File: src/rtl/fault_injector.sv
// fault_injector: registers din to dout and, on request, corrupts one bit of the
// registered data (flip, stuck-at-0 or stuck-at-1) for a programmed window that
// starts after a programmed delay.
// Optional feature: define FAULT_INJECTOR_STATS_EN to count completed injections
// on inj_count (saturating); otherwise inj_count is tied to zero.
// Handshake: a request transfers on a rising edge where req_valid && req_ready;
// req_ready is high only in IDLE, and the request fields are captured on that edge.
module fault_injector #(
    parameter int WIDTH = 8,
    parameter int CNT_W = 8
) (
    input  logic                     clk,
    input  logic                     reset,
    input  logic                     req_valid,
    output logic                     req_ready,
    input  logic [$clog2(WIDTH)-1:0] req_bit,
    input  logic [1:0]               req_mode,
    input  logic [CNT_W-1:0]         req_delay,
    input  logic [CNT_W-1:0]         req_dur,
    input  logic                     abort,
    input  logic [WIDTH-1:0]         din,
    output logic [WIDTH-1:0]         dout,
    output logic                     active,
    output logic                     done,
    output logic [15:0]              inj_count,
    output logic [1:0]               dbg_state
);

    localparam int BIT_W = $clog2(WIDTH);
    localparam logic [CNT_W-1:0] CNT_ONE = {{(CNT_W-1){1'b0}}, 1'b1};

    typedef enum logic [1:0] {
        IDLE   = 2'd0,
        WAIT   = 2'd1,
        INJECT = 2'd2
    } state_t;

    state_t           state, state_nxt;
    logic [CNT_W-1:0] cnt, cnt_nxt;
    logic             done_nxt;
    logic [BIT_W-1:0] bit_q;
    logic [1:0]       mode_q;
    logic [CNT_W-1:0] dur_q;
    logic             accept;
    logic             corrupt;
    logic [WIDTH-1:0] din_faulted;

    // A zero duration still injects for one cycle.
    function automatic logic [CNT_W-1:0] dur_eff(input logic [CNT_W-1:0] d);
        return (d == '0) ? CNT_ONE : d;
    endfunction

    assign req_ready = (state == IDLE);
    assign accept    = req_valid && req_ready;
    assign active    = (state == INJECT);
    assign dbg_state = state;
    // Abort takes effect on the same edge it is seen, so that edge is already clean.
    assign corrupt   = (state == INJECT) && !abort;

    // State register, remaining-cycle counter and completion pulse.
    always_ff @(posedge clk or posedge reset) begin
        if (reset) begin
            state <= IDLE;
            cnt   <= '0;
            done  <= 1'b0;
        end else begin
            state <= state_nxt;
            cnt   <= cnt_nxt;
            done  <= done_nxt;
        end
    end

    // Next-state logic: cnt holds the cycles left in the current WAIT or INJECT phase.
    always_comb begin
        state_nxt = state;
        cnt_nxt   = cnt;
        done_nxt  = 1'b0;
        case (state)
            IDLE: begin
                // abort is deliberately ignored here, even alongside a request.
                if (req_valid) begin
                    if (req_delay != '0) begin
                        state_nxt = WAIT;
                        cnt_nxt   = req_delay;
                    end else begin
                        state_nxt = INJECT;
                        cnt_nxt   = dur_eff(req_dur);
                    end
                end
            end
            WAIT: begin
                if (abort) begin
                    state_nxt = IDLE;
                end else if (cnt == CNT_ONE) begin
                    state_nxt = INJECT;
                    cnt_nxt   = dur_eff(dur_q);
                end else begin
                    cnt_nxt = cnt - CNT_ONE;
                end
            end
            INJECT: begin
                if (abort) begin
                    state_nxt = IDLE;
                end else if (cnt == CNT_ONE) begin
                    state_nxt = IDLE;
                    done_nxt  = 1'b1;
                end else begin
                    cnt_nxt = cnt - CNT_ONE;
                end
            end
            default: state_nxt = IDLE;
        endcase
    end

    // Capture the request fields on acceptance; they stay fixed until the next one.
    always_ff @(posedge clk or posedge reset) begin
        if (reset) begin
            bit_q  <= '0;
            mode_q <= 2'b00;
            dur_q  <= '0;
        end else if (accept) begin
            bit_q  <= req_bit;
            mode_q <= req_mode;
            dur_q  <= req_dur;
        end
    end

    // Apply the selected fault to the target bit; mode 2'b11 behaves as a flip.
    always_comb begin
        din_faulted = din;
        case (mode_q)
            2'b01:   din_faulted[bit_q] = 1'b0;
            2'b10:   din_faulted[bit_q] = 1'b1;
            default: din_faulted[bit_q] = ~din[bit_q];
        endcase
    end

    // Output data register with one cycle of latency.
    always_ff @(posedge clk or posedge reset) begin
        if (reset) begin
            dout <= '0;
        end else begin
            dout <= corrupt ? din_faulted : din;
        end
    end

`ifdef FAULT_INJECTOR_STATS_EN
    // Completed-injection counter, updated on the edge that raises done, saturating.
    always_ff @(posedge clk or posedge reset) begin
        if (reset) begin
            inj_count <= '0;
        end else if (done_nxt && (inj_count != 16'hFFFF)) begin
            inj_count <= inj_count + 16'd1;
        end
    end
`else
    assign inj_count = '0;
`endif

endmodule

File: config.mk
export PLATFORM = asap7
export DESIGN_NAME = fault_injector
export DESIGN_NICKNAME = d
export VERILOG_FILES = /design/src/rtl/fault_injector.sv
export SDC_FILE = /design/constraint.sdc
export NUM_CORES = 1
export LEC_CHECK = 0
export BUFFER_PORTS_ARGS = -buffer_cell BUFx2_ASAP7_75t_R
export CORE_MARGIN = 0.5
export CORE_UTILIZATION = 25
export CORNER = WC
export CTS_CLUSTER_DIAMETER = 50
export DETAILED_ROUTE_END_ITERATION = 10
export PLACE_DENSITY = 0.58
export SLEW_MARGIN = 20
export SYNTH_ARGS = -nofsm -noshare
export SYNTH_HDL_FRONTEND = slang
export SYNTH_SLANG_ARGS = --single-unit
File: constraint.sdc
# times in ps, capacitances in fF
create_clock -name clk -period 340 [get_ports clk]
set_input_delay 51 -clock clk [delete_from_list [all_inputs] [get_ports clk]]
set_output_delay 51 -clock clk [all_outputs]
set_load 5 [all_outputs]
==> results of run 1 <==
cell usage in the layout, fill, tap and decap left out, types with 2 or more instances in the layout:
cell	count
DFFASRHQNx1	32
OR2x2	12
NAND2x1	15
AO21x1	21
INVx1	35
OAI21x1	3
AO33x2	2
NOR2x2	2
TIEHIx1	32
BUFx6f	12
BUFx2	83
BUFx4	5
AO221x1	7
OR4x1	10
BUFx12f	2
INVx3	2
AND3x1	8
TIELOx1	16
AND2x2	11
AND4x1	5
OA21x2	24
AO32x1	7
NAND2x2	2
OR3x1	3
NOR2x1	5
AO22x1	6
INVx2	4
BUFx3	4
state kept, by name (all words and copies together), names as in the netlist:
register and flops:
bit_q 3, cnt 8, dbg_state 2, done 1, dout 8, dur_q 8
mode_q 2
worst max-delay path, stage by stage, from the launching register on:
cell and delay [ps]:
DFFASRHQNx1 106, BUFx3 43, BUFx6f 26, XNOR2x1 32, AND2x2 36, AO32x1 46
AO221x1 46, AO22x1 40
power by group:
part | switching, mW | internal, mW
clock | 0.0319 | 0.0325
sequential | 0.0148 | 0.113
combinational | 0.105 | 0.110
total | 0.152 | 0.255
path summary, 6_finish.rpt:
| path | to | from | cells after the start | slack, ps |
|---|---|---|---|---|
| min in group asynchronous | dur_q[1]$_DFFE_PP0P_ | reset | 2 | 24 |
| max in group asynchronous | mode_q[0]$_DFFE_PP0P_ | reset | 2 | 268 |
| max reg2reg | cnt[6]$_DFFE_PP0P_ | dbg_state[1]$_DFFE_PP0P_ | 7 | -40 |
| max | cnt[6]$_DFFE_PP0P_ | dbg_state[1]$_DFFE_PP0P_ | 7 | -40 |
| min | mode_q[0]$_DFFE_PP0P_ | req_mode[0] | 2 | 5 |
| min reg2reg | dur_q[0]$_DFFE_PP0P_ | dur_q[0]$_DFFE_PP0P_ | 2 | 107 |
final cells by class:
type | count | area [sq um] | area share [%]
tie | 48 | 2.10 | 4.81
timing repair buffer | 101 | 8.68 | 19.9
multi-input combinational | 149 | 15.5 | 35.5
inverter | 41 | 1.98 | 4.54
tap | 82 | 2.39 | 5.48
clock buffer | 6 | 0.714 | 1.64
clock inverter | 2 | 0.160 | 0.368
sequential | 32 | 12.1 | 27.8
cells in the mapped netlist (all sizes together):
library cell | instances | area [sq um]
AND2 | 11 | 0.962
AND3 | 8 | 0.700
AND4 | 5 | 0.510
AND5 | 1 | 0.292
AO21 | 22 | 1.94
AO211 | 1 | 0.233
AO22 | 7 | 0.919
AO221 | 7 | 1.02
AO32 | 7 | 0.816
AO33 | 2 | 0.292
BUF | 24 | 1.82
DFFASRHQN | 32 | 12.1
INV | 41 | 1.87
NAND2 | 17 | 1.49
NOR2 | 7 | 0.612
OA21 | 24 | 2.45
OA22 | 1 | 0.146
OAI21 | 3 | 0.350
OR2 | 12 | 1.05
OR3 | 3 | 0.262
OR4 | 10 | 1.02
TIEHI | 1 | 0.0437
TIELO | 1 | 0.0437
XNOR2 | 1 | 0.175
what timing repair did:
| action | CTS | global route |
|---|---|---|
| setup buffers | 6 | 4 |
| endpoints found under the setup margin | 34 | 35 |
| pin swaps | 15 | 10 |
| resized for setup | 24 | 6 |
through the flow:
| step | utilization [%] | instance area, sq um | setup WS, ps | hold slack (ps) |
|---|---|---|---|---|
| floorplan | - | 33.3 | -37.2 | 65.8 |
| CTS | 35.2 | 43.1 | -39.2 | 3.65 |
| detailed placement | 33.5 | 41.0 | -38.3 | 93.2 |
| global route | 35.6 | 43.6 | -52.9 | 0.935 |
| global placement | 33.5 | 41.0 | -36.2 | 92.2 |
| finish | 35.6 | 43.6 | -39.8 | 4.72 |
cells by family after synthesis:
| family | count (synthesis) | share of synthesized area [%] |
|---|---|---|
| and+or+nand+nor | 74 | 22.1 |
| DFF | 32 | 39.0 |
| buffers and inverters | 65 | 11.8 |
| other | 2 | 0.281 |
| AOI/OAI and AO/OA | 74 | 26.2 |
| xor gates and xnor gates | 1 | 0.562 |
metal layers:
| layer | part of all wire (%) | up-vias | wire (microns) | global-route usage, % |
|---|---|---|---|---|
| M2 | 40 | 1432 | 294 | 14.4 |
| M5 | 4.0 | 0 | 29 | 2.33 |
| M1 | - | 1047 | - | - |
| M4 | 7.5 | 42 | 55 | 1.08 |
| M6 | 0 | 0 | 0 | 0 |
| M7 | 0 | - | 0 | 0 |
| M3 | 48 | 152 | 349 | 11.9 |
==> impl_results.md, run 1 <==
* Die area at between 100 and 150 sq um
* Row count at 41
* Pwr/cell area at ~9300 mW/mm^2
* # placed instances at between 400 and 500
* Vias in the first global route at around 2600
* Crit path DAT at 454 ps
* Synth Instances at about 250
* Worst-path clk slew at between 30 and 40 ps
* Status: complete, but fails checks
* Final WS setup at -39.8 ps
* Clock root cell: BUFx4
* Share of cells above drive strength 1 at a little under half
* Pwr Total at 0.408 mW
* Drt pass-1 iters at 4
* Initial DRC count at between 60 and 70
* Setup Viol. Count Final at 22
* RSZ-0062 raised after global routing: yes
* Syn avg cell area at roughly 0.13 sq um
* Antenna cells at 0
* Lkg Pwr at 455 nW
* Violated checks: setup timing
* Gr ovfl total at 0
* Yosys reg bits at 32
* Chip height at about 12 microns
* Worst-Margin Slew at around 220 ps
* Clk buf depth at 2
* IO Count at 62
* Number of buffers added on ports at 45
* Vias at ~2700
* Via/cell ratio at 5.80
* Detailed Route WL at approximately 730 microns
* Fin crit share at 112%
* H-Tree Depth at 2
* NumNets Final at just over 400
* Drt wl/cell at 1.58 microns
* Mapped Area at 31.1 sq um
* Starting Density at roughly 25%
* Yosys cell types at 28
* Detail Placement HPWL at approximately 570 microns
* Area delta synth->final at 40.1%
* CTS tree: built
* Sequential share of the synthesized area at 39.0%
* Largest net degree at the start of global routing at 33
* Hold crit path type: in2reg
* CP Max Fanout at 3
* Worst setup SP type: register
* Hold buffers post-CTS at 0
* Core box area at roughly 120 sq um
* DRC violations left at 0
* Maximum vdd drop at ~2.7 mV
* Num CTS Buffers at 5
* Max-Cap Viols at 0
* Worst-Skew Late Latency at about 79 ps
* Yosys warnings at 1
* Fmax at about 2600 MHz
* Final Max Tran Viols at 0
* Clock sink total at 32
* Critical path endpoint category: register
* Filler Cells Inserted at between 600 and 700
* Final hold viol count at 0
* Die Wd at approximately 12 microns
* CP Class: reg2reg
* Fin Clk Skew at between 4 and 5 ps
* Routability cong. at approximately 0.54
* Minimum clock period at around 380 ps
* Crit path required time at 414 ps
* Global-route wire length before repair at around 1200 microns
* GRT Overall Usage at about 6.1%
* Slew headroom at 32.3%
* Fin Setup TNS at -601 ps
* Non-filler cells, final at about 460
* Antenna Nets Post-Route at 0
(Power assumes the default switching activity.)
==> run 2, diff against run 1 <==
--- a/config.mk
+++ b/config.mk
@@ -7,11 +7,11 @@
 export LEC_CHECK = 0
 export BUFFER_PORTS_ARGS = -buffer_cell BUFx2_ASAP7_75t_R
 export CORE_MARGIN = 0.5
-export CORE_UTILIZATION = 25
+export CORE_UTILIZATION = 45
 export CORNER = WC
 export CTS_CLUSTER_DIAMETER = 50
 export DETAILED_ROUTE_END_ITERATION = 10
-export PLACE_DENSITY = 0.58
+export PLACE_DENSITY = 0.84
 export SLEW_MARGIN = 20
 export SYNTH_ARGS = -nofsm -noshare
 export SYNTH_HDL_FRONTEND = slang
==> impl_results.md, run 2 (synthesized netlist as in run 1, its figures left out) <==
* # placed instances at 419 (-5.6%)
* Worst Hold Launch: abort
* Commonest non-fill, non-tap cell in the layout: BUFx2
* Maximum vdd drop at 2.59 mV (-4.2%)
* CP Class: reg2reg
* CP Max Fanout at 4 (+1)
* RSZ-0062 raised after global routing: yes
* Worst-Skew Late Latency at 77 ps (-2 ps)
* Share of cells above drive strength 1 at 47.0% (+1.4 points)
* Gr ovfl total at 0 (unchanged)
* Crit path required time at 387 ps (-27 ps)
* Num CTS Buffers at 5 (unchanged)
* Hold depth at 3 (+1)
* Area occupied by multi-input gates at 16.1 sq um (+3.8%)
* Detailed Route WL at 723 microns (-0.82%)
* Routability cong. at 0.566 (+4.3%)
* Worst-Margin Slew at 209 ps (-7.51 ps)
* Fmax at 2580 MHz (-2.1%)
* Minimum clock period at 388 ps (+8.27 ps)
* Slowest stage cell, crit path: DFFASRHQNx1
* Antenna Nets Post-Route at 0 (unchanged)
* Fin crit share at 114% (+2.4 points)
* Maximum single-stage delay on the critical path at 97 ps (-8 ps)
* CTS tree: built
* Filler Cells Inserted at 339 (-46%)
* Critical path endpoint category: register
* Detail Placement HPWL at 527 microns (-8.3%)
* H-Tree Depth at 2 (unchanged)
* Initial DRC count at 62 (unchanged)
* Fin Clk Skew at 9.07 ps (+4.09 ps)
* Max-Cap Viols at 0 (unchanged)
* Core box area at 66.9 sq um (-45%)
* R2R Setup Slk at -48 ps (-8 ps)
* Slew headroom at 34.6% (+2.3 points)
* Drt pass-1 iters at 4 (unchanged)
* Row count at 30 (-27%)
* Hold crit path type: in2reg
* Top Registers: cnt: 8 flops, dout: 8 flops, dur_q: 8 flops
* IO Count at 62 (unchanged)
* Crit path DAT at 435 ps (-19 ps)
* NumNets Final at 417 (+1.5%)
* Clk buf depth at 2 (unchanged)
* Global-route wire length before repair at 1150 microns (-0.69%)
* Final WS setup at -48.1 ps (-8.27 ps)
* Vias in the first global route at 2607 (+1.2%)
* Clock sink total at 32 (unchanged)
* Most frequent cells in the layout: BUFx2 (83), INVx1 (35), DFFASRHQNx1 (32), TIEHIx1 (32), OA21x2 (24)
* Clock root cell: BUFx2
* Starting Density at 46.5% (+21 points)
* Most frequent CP cell: BUFx6f
* Area delta synth->final at 41.3%
* Drt wl/cell at 1.62 microns (+2.7%)
* Largest net degree at the start of global routing at 33 (unchanged)
* Status: complete, but fails checks
* Violated checks: setup timing
* Register area at 12.1 sq um (unchanged)
* Worst-path clk slew at 51 ps (+18 ps)
* Crit-path cells: BUFx6f > BUFx6f > INVx8 > OR3x1 > OAI21x1 > AND4x1 > AO211x2
* Via/cell ratio at 6.22 (+7.3%)
* Crit path max-delay family: simple AND/OR/NAND/NOR gates
* GRT Overall Usage at 10.3% (+4.2 points)
* Pwr/cell area at 9350 mW/mm^2 (about the same)
* Non-filler cells, final at 445 (-3.5%)
* Worst setup SP type: register
* Hold path endpoint: done$_DFF_PP0_
* Final Max Tran Viols at 0 (unchanged)
* Die Wd at 9.32 microns (-23%)
* Final Cell Area at 44.0 sq um (+0.87%)
* Antenna cells at 0 (unchanged)
* R2R Path End: cnt[7]$_DFFE_PP0P_
* CP bufs+invs at 3 (+1)
* Dpl cell area at 40.2 sq um (-2.0%)
* Final hold viol count at 0 (unchanged)
* Chip height at 9.32 microns (-23%)
* FF-to-FF path depth at 7 (unchanged)
* Number of buffers added on ports at 45 (unchanged)
* Setup Viol. Count Final at 33 (+50%)
* Lkg Pwr at 471 nW (+3.4%)
* DRC violations left at 0 (unchanged)
* Die area at 86.8 sq um (-41%)
* Vias at 2768 (+3.6%)
* Worst r2r src: dbg_state[0]$_DFFE_PP0P_
[run 2: metrics by stage]
stage	utilization, %	TNS, ps	hold slack (ps)	setup slack (ps)	power [mW]
after floorplan	-	-580	65.8	-37.2	0.274
after global placement	60.0	-474	91.2	-30.2	0.328
after detailed placement	60.0	-641	91.4	-40.5	0.332
after CTS	64.7	-805	11.2	-45.6	0.403
after global routing	65.8	-1189	11.5	-56.3	0.425
final	65.8	-981	13.0	-48.1	0.411
[run 2: routing by layer]
layer	wire length, microns	vias up	global-route usage, %
M6	0	0	0
M3	371	220	21.7
M5	35	0	3.62
M4	82	48	2.44
M2	234	1438	22.5
M7	0	-	0
M1	-	1062	-
[run 2: worst max path at each step]
| stage | startpoint | end | cells past startpoint |
|---|---|---|---|
| 2_1_floorplan | dbg_state[0]$_DFFE_PP0P_ | cnt[7]$_DFFE_PP0P_ | 6 |
| 3_3_place_gp | cnt[0]$_DFFE_PP0P_ | cnt[7]$_DFFE_PP0P_ | 5 |
| 3_5_place_dp | cnt[0]$_DFFE_PP0P_ | cnt[7]$_DFFE_PP0P_ | 5 |
| 4_1_cts | dbg_state[0]$_DFFE_PP0P_ | dout[5]$_DFF_PP0_ | 7 |
| 5_1_grt | dbg_state[0]$_DFFE_PP0P_ | dout[2]$_DFF_PP0_ | 7 |
| 6_report | dbg_state[0]$_DFFE_PP0P_ | cnt[7]$_DFFE_PP0P_ | 7 |
[run 2: cell type report]
| class | count | area share (%) |
|---|---|---|
| Sequential cell | 32 | 27.6 |
| Clock buffer | 7 | 1.46 |
| Clock inverter | 1 | 0.166 |
| Multi-Input combinational cell | 151 | 36.5 |
| Inverter | 41 | 4.54 |
| Tap cell | 60 | 3.97 |
| Tie cell | 48 | 4.77 |
| Timing Repair Buffer | 105 | 21.0 |
[run 2: worst min-delay path, delay by kind of cell]
family        cells  cell delay, ps
simple gates      1              25
buf+inv           2              45
[run 2: where the power goes]
part           total, mW  internal [mW]  switching [mW]
clock             0.0549         0.0246          0.0303
combinational      0.229          0.117           0.111
sequential         0.128          0.113          0.0149
[run 2: what timing repair did]
| action | CTS | global route |
|---|---|---|
| endpoints found under the setup margin | 33 | 35 |
| pin swaps | 18 | 10 |
| endpoints found under the hold margin | 1 | 0 |
| hold buffers | 1 | 0 |
| gates resized for setup | 37 | 10 |
| gates cloned | 1 | 2 |
| setup buffers | 10 | 4 |
==> run 3, diff against run 2 <==
--- a/config.mk
+++ b/config.mk
@@ -11,6 +11,7 @@
 export CORNER = WC
 export CTS_CLUSTER_DIAMETER = 50
 export DETAILED_ROUTE_END_ITERATION = 10
+export MAX_ROUTING_LAYER = M5
 export PLACE_DENSITY = 0.84
 export SLEW_MARGIN = 20
 export SYNTH_ARGS = -nofsm -noshare
==> constraint.sdc (replaced) <==
# times in ps, capacitances in fF
create_clock -name clk -period 340 [get_ports clk]
set_input_delay 51 -clock clk [delete_from_list [all_inputs] [get_ports clk]]
set_output_delay 51 -clock clk [all_outputs]
set_load 1 [all_outputs]
==> impl_results.md, run 3 (synthesized netlist as in run 1, its figures left out) <==
* Routability cong. at 0.576 (+1.8%)
* Crit-path cells: BUFx6f > BUFx6f > XNOR2x1 > AND2x2 > AO32x1 > AO221x1 > AO22x1
* GRT Overall Usage at 12.9% (+2.6 points)
* Detailed Route WL at 703 microns (-2.8%)
* RSZ-0062 raised after global routing: yes
* Area delta synth->final at 37.8%
* Detail Placement HPWL at 522 microns (-0.93%)
* Core box area at 66.9 sq um (unchanged)
* Maximum vdd drop at 2.53 mV (-2.3%)
* Hold crit path type: in2reg
* Pwr Total at 0.399 mW (-3.1%)
* Critical path endpoint category: register
* Fin Clk Skew at 8.84 ps (-0.238 ps)
* Chip height at 9.32 microns (unchanged)
* R2R Path End: cnt[5]$_DFFE_PP0P_
* Number of buffers added on ports at 45 (unchanged)
* Largest net degree at the start of global routing at 33 (unchanged)
* Via/cell ratio at 6.34 (+2.0%)
* Setup Viol. Count Final at 21 (-36%)
* NumNets Final at 413 (-0.96%)
* Worst-path clk slew at 56 ps (+5 ps)
* Hold depth at 3 (unchanged)
* Pre-CTS setup slack at -30.8 ps (+9.68 ps)
* Antenna Nets Post-Route at 0 (unchanged)
* Filler Cells Inserted at 360 (+6.2%)
* Slew headroom at 31.0% (-3.6 points)
* Minimum clock period at 384 ps (-4.03 ps)
* CP Class: reg2reg
* Row count at 30 (unchanged)
* Worst setup SP type: register
* CTS tree: built
* Fin crit share at 113% (-1.2 points)
* Final Max Tran Viols at 0 (unchanged)
* CP Max Fanout at 6 (+2)
* Non-filler cells, final at 441 (-0.90%)
* Initial DRC count at 90 (+45%)
* H-Tree Depth at 2 (unchanged)
* Die Wd at 9.32 microns (unchanged)
* Gr ovfl total at 0 (unchanged)
* Final Cell Area at 42.9 sq um (-2.5%)
* Worst r2r src: dbg_state[0]$_DFFE_PP0P_
* Crit path max-delay family: compound AO/OA/AOI/OAI gates
* Clk buf depth at 2 (unchanged)
* Top Registers: cnt: 8 flops, dout: 8 flops, dur_q: 8 flops
* Share of cells above drive strength 1 at 47.2% (+0.23 points)
* FF-to-FF path depth at 7 (unchanged)
* Violated checks: setup timing
* Maximum single-stage delay on the critical path at 104 ps (+7 ps)
* Commonest non-fill, non-tap cell in the layout: BUFx2
* Crit path DAT at 460 ps (+25 ps)
* Global-route wire length before repair at 1120 microns (-3.0%)
* DRC violations left at 0 (unchanged)
* R2R Setup Slk at -44 ps (+4 ps)
* Num CTS Buffers at 5 (unchanged)
* Slowest stage cell, crit path: DFFASRHQNx1
* Vias in the first global route at 2596 (-0.42%)
* Clock sink total at 32 (unchanged)
* # placed instances at 422 (+0.72%)
* Worst-Margin Slew at 221 ps (+11.6 ps)
* Lkg Pwr at 442 nW (-6.1%)
* Vias at 2797 (+1.0%)
* Pwr/cell area at 9290 mW/mm^2 (-0.62%)
* Max-Cap Viols at 0 (unchanged)
* Worst-Skew Late Latency at 80 ps (+3 ps)
* Starting Density at 46.5% (unchanged)
* Most frequent cells in the layout: BUFx2 (83), INVx1 (34), DFFASRHQNx1 (32), TIEHIx1 (32), OA21x2 (24)
* Most frequent CP cell: BUFx6f
* Status: complete, but fails checks
* Die area at 86.8 sq um (unchanged)
* Dpl cell area at 40.2 sq um (+0.11%)
* Worst Hold Launch: abort
* Final hold viol count at 0 (unchanged)
* Fin Setup TNS at -667 ps (+314 ps)
* Crit path required time at 416 ps (+29 ps)
* Hold path endpoint: done$_DFF_PP0_
* Drt pass-1 iters at 4 (unchanged)
* Clock root cell: BUFx2
* Antenna cells at 0 (unchanged)
* Fmax at 2600 MHz (+1.0%)
* CP bufs+invs at 2 (-1)
* Final WS setup at -44.1 ps (+4.03 ps)
* IO Count at 62 (unchanged)
* Drt wl/cell at 1.59 microns (-1.9%)
run 3: worst max-delay path by stage:
stage / startpoint / to / slack (ps) / depth (start not counted)
after floorplan: cnt[0]$_DFFE_PP0P_ / dbg_state[1]$_DFFE_PP0P_ / -36 / 6
after global placement: cnt[0]$_DFFE_PP0P_ / cnt[7]$_DFFE_PP0P_ / -29 / 5
after detailed placement: cnt[0]$_DFFE_PP0P_ / cnt[7]$_DFFE_PP0P_ / -31 / 5
after CTS: dbg_state[0]$_DFFE_PP0P_ / cnt[6]$_DFFE_PP0P_ / -40 / 7
after global routing: dbg_state[0]$_DFFE_PP0P_ / cnt[6]$_DFFE_PP0P_ / -54 / 7
final: dbg_state[0]$_DFFE_PP0P_ / cnt[5]$_DFFE_PP0P_ / -44 / 7
run 3: worst reg2reg max path, stage delays in order (launching register included):
cell and delay [ps]:
DFFASRHQNx1 104, BUFx6f 41, BUFx6f 28, XNOR2x1 36, AND2x2 38, AO32x1 45, AO221x1 47, AO22x1 40
run 3: cell type report:
cell class	instances	area [sq um]	area share, %
Multi-Input combinational cell	150	15.7	36.7
Sequential cell	32	12.1	28.3
Timing Repair Buffer	102	8.51	19.8
Tie cell	48	2.10	4.89
Inverter	41	1.97	4.59
Tap cell	60	1.75	4.08
Clock buffer	6	0.569	1.32
Clock inverter	2	0.160	0.374
run 3: power by group:
part           switching [mW]  leakage, nW  internal, mW  total, mW
Clock                  0.0334         11.4        0.0237     0.0571
Sequential             0.0155         79.6         0.112      0.128
Combinational           0.100          351         0.113      0.214
Total                   0.149          442         0.249      0.399
run 3: timing repair:
| item | in CTS | in global routing |
|---|---|---|
| hold buffers | 1 | 0 |
| setup buffers | 8 | 1 |
| pin swaps | 16 | 13 |
| resized for setup | 32 | 4 |
| gates cloned | 0 | 1 |
| endpoints found under the setup margin | 34 | 25 |
| endpoints found under the hold margin | 1 | 0 |
run 3: through the flow:
step / hold slack [ps] / utilization [%]
floorplan: 65.8 / -
global placement: 91.2 / 60.1
detailed placement: 91.8 / 60.1
CTS: 7.19 / 63.7
global route: 6.15 / 64.1
finish: 8.28 / 64.1
run 3: metal layers:
| metal | up-vias | routed length (microns) | global-route usage, % |
|---|---|---|---|
| M1 | 1052 | - | - |
| M2 | 1490 | 253 | 22.8 |
| M3 | 206 | 351 | 19.9 |
| M7 | - | 0 | - |
| M4 | 49 | 60 | 1.88 |
| M5 | 0 | 37 | 4.01 |
| M6 | 0 | 0 | - |
